$ cat src/rtl/riscv_pkg.sv
// Shared front-end definitions: widths, NOP encoding and the fetch FSM state type.
// Latency: none (types and constants only).
// Backpressure: none.
package riscv_pkg;

    localparam int XLEN_DEFAULT = 32;
    localparam int INSTR_W      = 32;

    // addi x0, x0, 0 -- shown on out_instr whenever the buffer has nothing valid
    localparam logic [INSTR_W-1:0] NOP_INSTR = 32'h0000_0013;

    // RUN: fetching normally. DRAIN: discarding responses that belong to a
    // redirected-away path before new requests may issue.
    typedef enum logic [0:0] {
        FETCH_RUN   = 1'b0,
        FETCH_DRAIN = 1'b1
    } fetch_state_t;

endpackage

$ cat src/rtl/sync_fifo.sv
// Generic synchronous FIFO with flush, used for the instruction buffer and the PC tag queue.
// Latency: a pushed entry is visible at pop_data the cycle after the push.
// Backpressure: a push into a full FIFO is ignored unless a pop happens in the same cycle.
module sync_fifo #(
    parameter int WIDTH = 8,
    parameter int DEPTH = 4
) (
    input  logic                   clk,
    input  logic                   rst,
    input  logic                   flush,
    input  logic                   push,
    input  logic [WIDTH-1:0]       push_data,
    input  logic                   pop,
    output logic [WIDTH-1:0]       pop_data,
    output logic                   empty,
    output logic [$clog2(DEPTH):0] count
);

    localparam int AW = $clog2(DEPTH);
    localparam int CW = AW + 1;

    logic [WIDTH-1:0] mem [DEPTH];
    logic [AW-1:0]    wr_ptr;
    logic [AW-1:0]    rd_ptr;
    logic             full;
    logic             do_push;
    logic             do_pop;

    assign empty    = (count == '0);
    assign full     = (count == CW'(DEPTH));
    assign do_pop   = pop && !empty;
    assign do_push  = push && (!full || do_pop);
    assign pop_data = mem[rd_ptr];

    // Pointer and occupancy tracking; flush empties the queue after any same-cycle pop.
    // Pointers wrap naturally because DEPTH is a power of two.
    always_ff @(posedge clk) begin
        if (rst || flush) begin
            wr_ptr <= '0;
            rd_ptr <= '0;
            count  <= '0;
        end else begin
            if (do_push) begin
                wr_ptr <= wr_ptr + AW'(1);
            end
            if (do_pop) begin
                rd_ptr <= rd_ptr + AW'(1);
            end
            case ({do_push, do_pop})
                2'b10:   count <= count + CW'(1);
                2'b01:   count <= count - CW'(1);
                default: count <= count;
            endcase
        end
    end

    // Storage array; no reset needed since count gates what is visible.
    always_ff @(posedge clk) begin
        if (do_push && !flush) begin
            mem[wr_ptr] <= push_data;
        end
    end

endmodule

$ cat src/rtl/fetch_unit.sv
// Instruction fetch: issues in-order word fetches, buffers returned words with their PCs for decode.
// Latency: a response is visible on out_valid the cycle after it returns; requests issue same cycle as credit frees.
// Backpressure: requests stop while buffer occupancy plus outstanding requests reaches DEPTH; out_ready stalls the buffer head.
module fetch_unit
    import riscv_pkg::*;
#(
    parameter int              XLEN     = XLEN_DEFAULT,
    parameter int              DEPTH    = 4,
    parameter logic [XLEN-1:0] RESET_PC = '0
) (
    input  logic               clk,
    input  logic               rst,
    output logic               imem_req_valid,
    input  logic               imem_req_ready,
    output logic [XLEN-1:0]    imem_req_addr,
    input  logic               imem_rsp_valid,
    input  logic [INSTR_W-1:0] imem_rsp_data,
    input  logic               redirect_valid,
    input  logic [XLEN-1:0]    redirect_pc,
    output logic               out_valid,
    input  logic               out_ready,
    output logic [INSTR_W-1:0] out_instr,
    output logic [XLEN-1:0]    out_pc
);

    localparam int CW = $clog2(DEPTH) + 1;
    localparam int BW = INSTR_W + XLEN;

    fetch_state_t     state;
    logic [XLEN-1:0]  fetch_pc;
    logic [CW-1:0]    outstanding;
    logic [CW-1:0]    outstanding_net;
    logic [CW-1:0]    drop_cnt;

    logic [CW-1:0]    buf_count;
    logic             buf_empty;
    logic [BW-1:0]    buf_head;
    logic [CW-1:0]    tag_count;
    logic             tag_empty;
    logic [XLEN-1:0]  tag_head;

    logic [CW:0]      credit_used;
    logic             req_fire;
    logic             rsp_ret;
    logic             rsp_keep;
    logic             out_fire;

    // Every issued request reserves a buffer slot until its word is consumed,
    // so the buffer can never overflow no matter when responses arrive.
    assign credit_used = {1'b0, buf_count} + {1'b0, outstanding};

    // The tag-queue slot check is a backstop: in RUN the tag queue holds exactly
    // one entry per outstanding request, so the credit check already covers it.
    assign imem_req_valid = !rst
                          && (state == FETCH_RUN)
                          && !redirect_valid
                          && (credit_used < (CW + 1)'(DEPTH))
                          && (tag_count < CW'(DEPTH));
    assign imem_req_addr  = fetch_pc;
    assign req_fire       = imem_req_valid && imem_req_ready;

    // A returning word retires one outstanding request; it is kept only in RUN
    // and only when no redirect is flushing the path in the same cycle.
    assign rsp_ret         = imem_rsp_valid && (outstanding != '0);
    assign rsp_keep        = rsp_ret && (state == FETCH_RUN) && !redirect_valid && !tag_empty && !rst;
    assign outstanding_net = outstanding - CW'(rsp_ret);

    assign out_valid = !rst && !buf_empty;
    assign out_fire  = out_valid && out_ready;
    assign out_instr = out_valid ? buf_head[BW-1 -: INSTR_W] : NOP_INSTR;
    assign out_pc    = out_valid ? buf_head[XLEN-1:0] : '0;

    // Fetch FSM: PC sequencing, outstanding/drop accounting and RUN/DRAIN control.
    always_ff @(posedge clk) begin
        if (rst) begin
            state       <= FETCH_RUN;
            fetch_pc    <= RESET_PC;
            outstanding <= '0;
            drop_cnt    <= '0;
        end else begin
            outstanding <= outstanding_net + CW'(req_fire);
            if (redirect_valid) begin
                // Clear the two low bits to force word alignment; everything still
                // in flight (minus a word landing right now) belongs to the old path.
                fetch_pc <= redirect_pc & ~XLEN'(3);
                drop_cnt <= outstanding_net;
                state    <= (outstanding_net != '0) ? FETCH_DRAIN : FETCH_RUN;
            end else begin
                if (req_fire) begin
                    fetch_pc <= fetch_pc + XLEN'(4);
                end
                if (state == FETCH_DRAIN) begin
                    if (rsp_ret) begin
                        drop_cnt <= drop_cnt - CW'(1);
                    end
                    if ((drop_cnt == '0) || (rsp_ret && (drop_cnt == CW'(1)))) begin
                        state <= FETCH_RUN;
                    end
                end
            end
        end
    end

    // PC of each outstanding request, popped in order as its word returns.
    sync_fifo #(
        .WIDTH (XLEN),
        .DEPTH (DEPTH)
    ) u_tag_q (
        .clk       (clk),
        .rst       (rst),
        .flush     (redirect_valid),
        .push      (req_fire),
        .push_data (fetch_pc),
        .pop       (rsp_keep),
        .pop_data  (tag_head),
        .empty     (tag_empty),
        .count     (tag_count)
    );

    // Instruction buffer: {instruction, pc} per entry, head drives decode.
    sync_fifo #(
        .WIDTH (BW),
        .DEPTH (DEPTH)
    ) u_ibuf (
        .clk       (clk),
        .rst       (rst),
        .flush     (redirect_valid),
        .push      (rsp_keep),
        .push_data ({imem_rsp_data, tag_head}),
        .pop       (out_fire),
        .pop_data  (buf_head),
        .empty     (buf_empty),
        .count     (buf_count)
    );

    // A kept word must always find room in the buffer.
    a_no_overflow: assert property (@(posedge clk) disable iff (rst)
        !(rsp_keep && (buf_count == CW'(DEPTH)) && !out_fire));

endmodule

$ cat config.mk
export PLATFORM = ihp-sg13g2
export DESIGN_NAME = fetch_unit
export DESIGN_NICKNAME = d
export VERILOG_FILES = /design/src/rtl/riscv_pkg.sv /design/src/rtl/sync_fifo.sv /design/src/rtl/fetch_unit.sv
export SDC_FILE = /design/constraint.sdc
export NUM_CORES = 1
export LEC_CHECK = 0
export BUFFER_PORTS_ARGS = -buffer_cell sg13g2_buf_2
export CAP_MARGIN = 20
export CORE_MARGIN = 20
export CORE_UTILIZATION = 61
export CTS_BUF_LIST = sg13g2_buf_4
export DETAILED_ROUTE_END_ITERATION = 8
export GPL_TIMING_DRIVEN = 0
export MAX_ROUTING_LAYER = Metal4
export PLACE_DENSITY_LB_ADDON = 0.08
export SLEW_MARGIN = 20
export SYNTH_ARGS = -nofsm -noshare
export SYNTH_HDL_FRONTEND = slang
export SYNTH_SLANG_ARGS = --single-unit
$ cat constraint.sdc
create_clock -name clk -period 2.3 [get_ports clk]
set_clock_uncertainty 0.05 [all_clocks]
set_input_delay 0.575 -clock clk [delete_from_list [all_inputs] [get_ports clk]]
set_output_delay 0.575 -clock clk [all_outputs]
set_load 0.02 [all_outputs]
Word level (Yosys, flattened, before mapping)
Memory sizes are Yosys's and may differ from the RTL's. A register that Yosys moved wholly into a read port is not among the register bits. Index checks and enable logic that the tools add are counted.

Register bits: 53. Bits in latches: 0. Memory bits (writable): 384. ROM bits: 0. Bits of input ports: 70. Memories: 2.

Memories: u_ibuf.mem (words 4, width 64, read ports 1, clocked after Yosys merged registers in 1, write ports 1, RTL line sync_fifo.sv:22) `logic [WIDTH-1:0] mem [DEPTH];`; u_tag_q.mem (words 4, width 32, read ports 1, clocked after Yosys merged registers in 1, write ports 1, RTL line sync_fifo.sv:22).

Add/sub/neg operators: 13. Multiply operators: 0. Divide/modulo/power cells: 0. Order comparisons: 2. Eq/ne operators: 7. Shift operators: 0. Multiplexer cells: 21. Bitwise logic cells: 1. Reductions and logical operators: 41.

Operators by type and width (number): 32-bit two-way mux (4); 32-bit by 3-bit adder with 32-bit output (second input constant) (1); 1-bit logical AND (19); 3-bit one-hot mux with 2 select lines (2); 2-bit nonzero test (5); 3-bit logical NOT (3); 3-bit two-way mux (3); 3-bit by 1-bit subtractor with 3-bit output (second input constant) (3); 2-bit by 1-bit adder with 2-bit output (second input constant) (4); 1-bit two-way mux (8); 2-bit two-way mux (4); 3-bit by 1-bit adder with 3-bit output (second input constant) (2); 3-bit == test (second input constant) (2); 1-bit logical NOT (6); 3-bit nonzero test (2); 3-bit by 3-bit adder with 4-bit output (1); 2-bit by 1-bit == test with 1-bit output (second input constant) (2); 2-bit == test (second input constant) (2); 1-bit logical OR (4); 4-bit by 3-bit < comparator with 1-bit output (second input constant) (1); 3-bit by 1-bit adder with 3-bit output (1); 3-bit by 1-bit == test with 1-bit output (second input constant) (1); 3-bit < comparator (second input constant) (1); 3-bit by 1-bit subtractor with 3-bit output (1); 3 further kinds (3).

Longest topological paths before layout
Gate-level depths: netlist of the first run.

Word-level depth: 12. Gate-level depth with buffers: 11. Depth with buffers taken out: 5.

Hierarchy
A second synthesis of the first run with hierarchy kept.

Cell total of the unflattened synthesis: 1415. Area, all modules: 37762.6 um2.

Modules (own cells, without submodules): sync_fifo at u_ibuf (instances 1, cells each 679, area an instance 21629.5 um2, sequential area each 12982.0 um2); sync_fifo at u_tag_q (instances 1, cells each 370, area an instance 11100.5 um2, sequential area each 6711.5 um2); fetch_unit (instances 1, cells each 366, area an instance 5032.6 um2, sequential area each 1812.6 um2).

Worst setup path after synthesis of the first run
No wires, ideal clock.

Kind: in2out. From: input rst. To: output out_instr[0]. Data arrival time: 1.246 ns. Data required time: 1.675 ns. Setup slack: 0.429 ns. Stages: 5. Buffers on the path: 3. Path through: buf_8 > a21oi_1 > buf_1 > buf_1 > nand2b_1.

Cells in the longest elaborated chain, start to end: 3.

RTL lines: from (decl) (RTL line fetch_unit.sv:12) `input logic rst,`; 1-bit logical NOT (RTL line fetch_unit.sv:68) `assign out_valid = !rst && !buf_empty;`; 1-bit logical AND (RTL line fetch_unit.sv:68); named net out_valid (RTL line fetch_unit.sv:20) `output logic out_valid,`; 32-bit two-way mux (RTL line fetch_unit.sv:70) `assign out_instr = out_valid ? buf_head[BW-1 -: INSTR_W] : NOP_INSTR;`; to (decl) (RTL line fetch_unit.sv:22) `output logic [INSTR_W-1:0] out_instr,`.

The timed path passes the listed nets, and every way through them passes these cells.

==> results of run 1 <==
cell type report:
class,instances,area [sq um],share of cell area [%]
inverters,12,65.32,0.1465
tie cells,427,3099,6.950
clock buffers,97,1408,3.158
multi-input cells,821,13930,31.25
repair buffers,257,2371,5.319
flip-flops and latches,423,20730,46.48
clock inverters,47,293.9,0.6592
plain buffers,160,2689,6.031
cells by family after synthesis:
group | after synthesis
AO/OA/AOI/OAI | 90
XOR/XNOR | 22
buffers and inverters | 173
flip-flops | 423
multiplexers | 472
other | 2
AND/OR/NAND/NOR | 237
state kept, by name, indices dropped and copies added (netlist names), named ones only:
register / count
outstanding: 3
u_ibuf.rd_ptr: 2
u_tag_q.mem: 120
drop_cnt: 3
u_tag_q.count: 3
u_tag_q.rd_ptr: 2
u_ibuf.mem: 248
u_tag_q.wr_ptr: 2
state: 1
u_ibuf.count: 3
imem_req_addr: 30
u_ibuf.wr_ptr: 2
final timing paths:
path / to / slack [ns] / depth (start not counted)
worst max-delay path: out_pc[2] / 0.14 / 6
worst min-delay path: imem_req_addr[3]$_SDFFE_PP0P_ / 0.24 / 3
worst max register to register: u_ibuf.mem[1][32]$_DFFE_PP_ / 0.15 / 14
worst min register to register: u_tag_q.mem[3][22]$_DFFE_PP_ / 0.27 / 1
power breakdown:
part / internal, W / total [W] / switching (W)
combinational: 0.000315 / 0.000706 / 0.000391
sequential: 0.0101 / 0.0102 / 0.0000635
clock: 0.00163 / 0.00346 / 0.00184
routing by layer:
layer | vias to the layer above | part of all wire, %
Metal5 | - | 0
Metal4 | 0 | 2.2
Metal3 | 221 | 44
Metal2 | 5827 | 54
Metal1 | 6745 | -
through the flow:
| stage | hold slack [ns] | setup WS [ns] | total power [W] | instance area [sq um] | TNS (ns) |
|---|---|---|---|---|---|
| 2_1_floorplan | 0.2486 | 0.4287 | 0.01081 | 40440 | 0 |
| 3_3_place_gp | 0.2579 | -0.1138 | 0.01099 | 41880 | -1.576 |
| 3_5_place_dp | 0.2594 | -0.5515 | 0.01104 | 42580 | -56.23 |
| 4_1_cts | 0.2236 | 0.001590 | 0.01438 | 44430 | 0 |
| 5_1_grt | 0.1944 | 0.001755 | 0.01478 | 44590 | 0 |
| 6_report | 0.2448 | 0.1372 | 0.01438 | 44590 | 0 |
cells in the mapped netlist (9+ instances only):
library cell and count:
a21oi_1 44, nand4_1 14, nor2_1 27, nand2_1 25, nand3_1 28, nor4_1 12
mux2_1 380, and2_1 65, buf_16 22, inv_1 12, mux4_1 92, nor3_1 9
xnor2_1 15, buf_2 25, buf_8 27, buf_4 20, buf_1 67, a22oi_1 13
dfrbpq_1 423, o21ai_1 25
worst min-delay path, stage by stage:
cell and delay [ns]:
buf_2 0.06, nor2_1 0.05, nor3_1 0.03
repair_timing:
| action | CTS | global route |
|---|---|---|
| setup endpoints to repair | 114 | 94 |
| pin swaps | 0 | 1 |
| setup buffers | 1 | 1 |
| gates resized for setup | 44 | 33 |
==> out/metrics.yaml, run 1 <==
cpLargestDelayFamily: "buffers and inverters"
area_growth_syn_to_layout_pct: 19.35
status: "finished, violations left"
final_util_pct: 74.56
insertion_delay_ns: 0.45
die_area_sq_um: 82640
maxSlewViolCount: 0
metal2_length_um: 35590
start_util_pct: 62.47
cp-end-kind: "primary output"
synth-seq-cells: 423
place_congestion: 0.6499
drt_iter0_drc: 601
relSlewSlack_pct: 82.49
worstPathRequired_ns: 1.67
dp.cells: 2099
max-clock-path-buffers: 3
synth_ff_type: "dfrbpq_1"
grtUsagemetal4_pct: 0.2197
r2r-start: "outstanding[1]$_SDFF_PP0_"
dr_wl_metal4_um: 1442
die_x_um: 287.5
max_freq_mhz: 462.4
path_class: "flop to primary output"
violations: "max-fanout violations"
taps: 0
io_pins: 168
wl_metal3_um: 29390
min_path_type: "primary input to flop"
hold_violations: 0
pwr_density_cell_nw_per_um2: 322.5
power.leakage_nw: 1248
ys_types: 39
use_metal2_pct: 25.52
fillCellCount: 2410
clkTransAtPathRegs_ns: 0.05
finalNetCount: 2263
crit_fanout: 8
tightest_slew_ns: 0.4391
antenna_found_initial: 0
syn-instance-count: 1419
crit_arrival_ns: 1.54
cp_cell_sequence: "buf_4 -> buf_2 -> buf_4 -> mux4_1 -> and2_1 -> buf_2"
via_count: 12790
coreArea_sq_um: 59800
startpoint_type: "flop"
holdCritStartpoint: "redirect_pc[3]"
viasPerCell: 5.701
drive_gt1_share_pct: 19.07
metal3_usage_pct: 16.97
clkSinkCount: 423
synth.mux.area_fraction_pct: 27.84
cts_max_level: 4
port_buffers: 158
cp_slowest_cell: "mux4_1"
drt-total-wl_um: 66420
cap_violations: 0
postRouteAntennaNets: 0
rsz0062_at_grt: "no"
synth_compound_area_share_pct: 2.330
cts_tree: "built"
antenna_cells_inserted: 0
grt_max_degree: 17
drc: 0
grt_use_total_pct: 14.46
min_period_ns: 2.163
synth_comb_area_leader: "multiplexers"
post_drt_wl_per_cell_um: 29.60
num_rows: 64
syn_area_sq_um: 37360
stdcell_count: 2244
cts_buffers: 91
drt-pass1-iter-count: 5
grt_overflow_total: 0
ir_drop_mv: 3.997
worstPathBufferInverterCount: 4
synth_top_area_share_pct: 55.47
final_cell_mix: "tiehi (423), dfrbpq_1 (421), mux2_1 (380)"
first_global_vias: 14060
synth-simple-area-share_pct: 6.231
period_share_pct: 94.04
grt_pass1_wl_um: 100700
globalRoute.busiestLayer: "Metal2"
die_h_um: 287.5
layout_commonest_cell: "tiehi"
seq_area_frac_synth_pct: 55.47
drv_fanout: 1
clock-root-buffer: "buf_4"
yosys_warnings: 1
cts.hold.buffers_added: 0
yosys.area_share.xor_xnor_pct: 0.8548
cp_slowest_stage_delay_ns: 0.25
synth_area_leaders: "dfrbpq_1 (55%), mux2_1 (18%), mux4_1 (9.4%)"
avgSynthCellArea_sq_um: 26.33
setup_viol: 0
yosysTopAreaCell: "dfrbpq_1"
dp_hpwl_um: 51420
Note: power is estimated with default switching activity, not from simulation.
==> run 2: changes to the inputs <==
--- a/config.mk
+++ b/config.mk
@@ -8,7 +8,7 @@
 export BUFFER_PORTS_ARGS = -buffer_cell sg13g2_buf_2
 export CAP_MARGIN = 20
 export CORE_MARGIN = 20
-export CORE_UTILIZATION = 61
+export CORE_UTILIZATION = 55
 export CTS_BUF_LIST = sg13g2_buf_4
 export DETAILED_ROUTE_END_ITERATION = 8
 export GPL_TIMING_DRIVEN = 0
==> constraint.sdc (replaced) <==
create_clock -name clk -period 1.9 [get_ports clk]
set_clock_uncertainty 0.05 [all_clocks]
set_input_delay 0.475 -clock clk [delete_from_list [all_inputs] [get_ports clk]]
set_output_delay 0.475 -clock clk [all_outputs]
set_load 0.02 [all_outputs]
==> out/metrics.yaml, run 2 (same netlist as run 1, synthesis figures left out) <==
period_share_pct: 104.8
grt_overflow_total: 0
switching_share_pct: 15.82
min_period_ns: 1.991
taps: 0
stdcell_count: 2275
seqPwrFrac_pct: 71.2
r2r-start: "u_ibuf.count[2]$_SDFFE_PP0P_"
cp_common_cell: "buf_1"
die_x_um: 300.6
drc: 0
max_freq_mhz: 502.3
p_sw_w: 0.002747
dp_hpwl_um: 52930
cp_cell_sequence: "buf_8 -> inv_4 -> a21oi_2 -> buf_2 -> buf_2 -> buf_1 -> buf_1 -> buf_1 -> buf_1 -> buf_1 -> buf_1 -> buf_1 -> buf_1 -> buf_1 -> buf_1 -> buf_1 -> buf_1 -> buf_1 -> buf_2 -> nand4_1 -> a21o_1 -> a21oi_2"
setup_viol: 55
num_rows: 68
cts_max_level: 4
holdCritStartpoint: "redirect_pc[16]"
dp.cells: 2099
start_util_pct: 55.87
viasPerCell: 5.699
p_comb_share_pct: 5.0
internal-power_w: 0.01462
worstPathBufferInverterCount: 18
grt_pass1_wl_um: 105000
place_congestion: 0.6323
rr_worst_depth: 22
holdWs_ns: 0.1341
finalNetCount: 2304
relSlewSlack_pct: 81.31
area_growth_syn_to_layout_pct: 25.15
path_class: "flop to flop"
cp-end-kind: "flop"
via_count: 12970
cap_violations: 0
largest-register: "u_ibuf.mem"
fillCellCount: 2827
drt-pass1-iter-count: 5
grt_max_degree: 17
first_global_vias: 14180
maxSlewViolCount: 0
layout_commonest_cell: "tiehi"
min_path_type: "primary input to flop"
largest_reg_flops: 248
reg2reg_slack_ns: -0.09
ir_drop_mv: 5.519
grt_use_total_pct: 13.87
postRouteAntennaNets: 0
totalPowerFinal_w: 0.01736
die_area_sq_um: 90380
post_drt_wl_per_cell_um: 30.87
tightest_slew_ns: 0.4685
seqCellArea_sq_um: 20730
clock-root-buffer: "buf_4"
min_to: "imem_req_addr[16]$_SDFFE_PP0P_"
status: "finished, violations left"
port_buffers: 158
insertion_delay_ns: 0.47
io_pins: 168
rsz0062_at_grt: "yes"
coreArea_sq_um: 66870
die_h_um: 300.6
min_delay_path_depth: 3
hold_violations: 0
antenna_cells_inserted: 0
pwr_density_cell_nw_per_um2: 371.4
clkSinkCount: 423
max-clock-path-buffers: 3
r2r-end: "u_ibuf.count[1]$_SDFFE_PP0P_"
antenna_found_initial: 0
multi_input_area_sq_um: 13980
drive_gt1_share_pct: 21.93
worstPathRequired_ns: 2.19
final_cell_mix: "tiehi (423), dfrbpq_1 (418), mux2_1 (380)"
final_util_pct: 69.92
cp_slowest_stage_delay_ns: 0.20
drt-total-wl_um: 70230
cpLargestDelayFamily: "buffers and inverters"
violations: "max-fanout violations, negative setup slack"
cp_slowest_cell: "dfrbpq_1"
startpoint_type: "flop"
fin_ws_ns: -0.09099
finalSetupTns_ns: -0.9049
drv_fanout: 1
clkTransAtPathRegs_ns: 0.05
crit_arrival_ns: 2.28
cts_buffers: 91
drt_iter0_drc: 442
crit_fanout: 3
cts_tree: "built"
power.leakage_nw: 1627
pwr-share-clk_pct: 23.9
[run 2: cell count changes in the layout (fill, tap and decap cells not counted), sizes merged]
cell  change
buf      +41
inv      -10
[run 2: repair_timing]
| action | in CTS | in global routing |
|---|---|---|
| resized for setup | 220 | 72 |
| pin swaps | 14 | 18 |
| hold buffers | 0 | 0 |
| setup endpoints to repair | 318 | 289 |
| setup buffers | 37 | 14 |
[run 2: area by class of cell]
class                           instances  area share [%]
Buffer                                155           6.519
Clock buffer                           97           3.011
Clock inverter                         37          0.4812
Inverter                               12          0.1513
Multi-Input combinational cell        821           29.90
Sequential cell                       423           44.34
Tie cell                              427           6.628
Timing Repair Buffer                  303           8.972
[run 2: power groups by stage]
stage	combinational, W	clock (W)	sequential, W
floorplan	0.000566	0	0.0125
global route	0.000954	0.00455	0.0124
CTS	0.000853	0.00418	0.0124
global placement	0.000803	0	0.0125
detailed placement	0.000845	0	0.0125
finish	0.000866	0.00414	0.0124
[run 2: how the worst max path moves through the flow]
stage	slack, ns	endpoint	from	cells after the start
2_1_floorplan	0.20	u_ibuf.mem[1][32]$_DFFE_PP_	redirect_valid	10
3_3_place_gp	-0.33	out_pc[11]	rst	6
3_5_place_dp	-0.86	u_ibuf.mem[1][25]$_DFFE_PP_	redirect_valid	13
4_1_cts	-0.10	out_pc[15]	flop	6
5_1_grt	-0.21	u_ibuf.count[1]$_SDFFE_PP0P_	u_ibuf.count[2]$_SDFFE_PP0P_	22
6_report	-0.09	u_ibuf.count[1]$_SDFFE_PP0P_	u_ibuf.count[2]$_SDFFE_PP0P_	22
[run 2: metrics by stage]
stage | setup slack (ns) | area, sq um
final | -0.09099 | 46760
after floorplan | 0.1953 | 40440
after global routing | -0.2073 | 46760
after global placement | -0.3295 | 41880
after detailed placement | -0.8612 | 42580
after CTS | -0.1040 | 46120
[run 2: worst reg2reg max path: cells and delay by family (launching register included)]
kind                   cells  stage delay [ns]
AO/OA/AOI/OAI              3             0.31
buffers and inverters     18             1.23
flip-flops                 1             0.20
AND/OR/NAND/NOR            1             0.11
[run 2: layer usage]
layer | vias to the layer above | global-route usage [%] | wire [um] | share of wire [%]
Metal4 | 0 | 0.1711 | 1620 | 2.3
Metal1 | 6815 | - | - | -
Metal3 | 220 | 15.87 | 30450 | 43
Metal5 | - | - | 0 | 0
Metal2 | 5930 | 25.03 | 38160 | 54
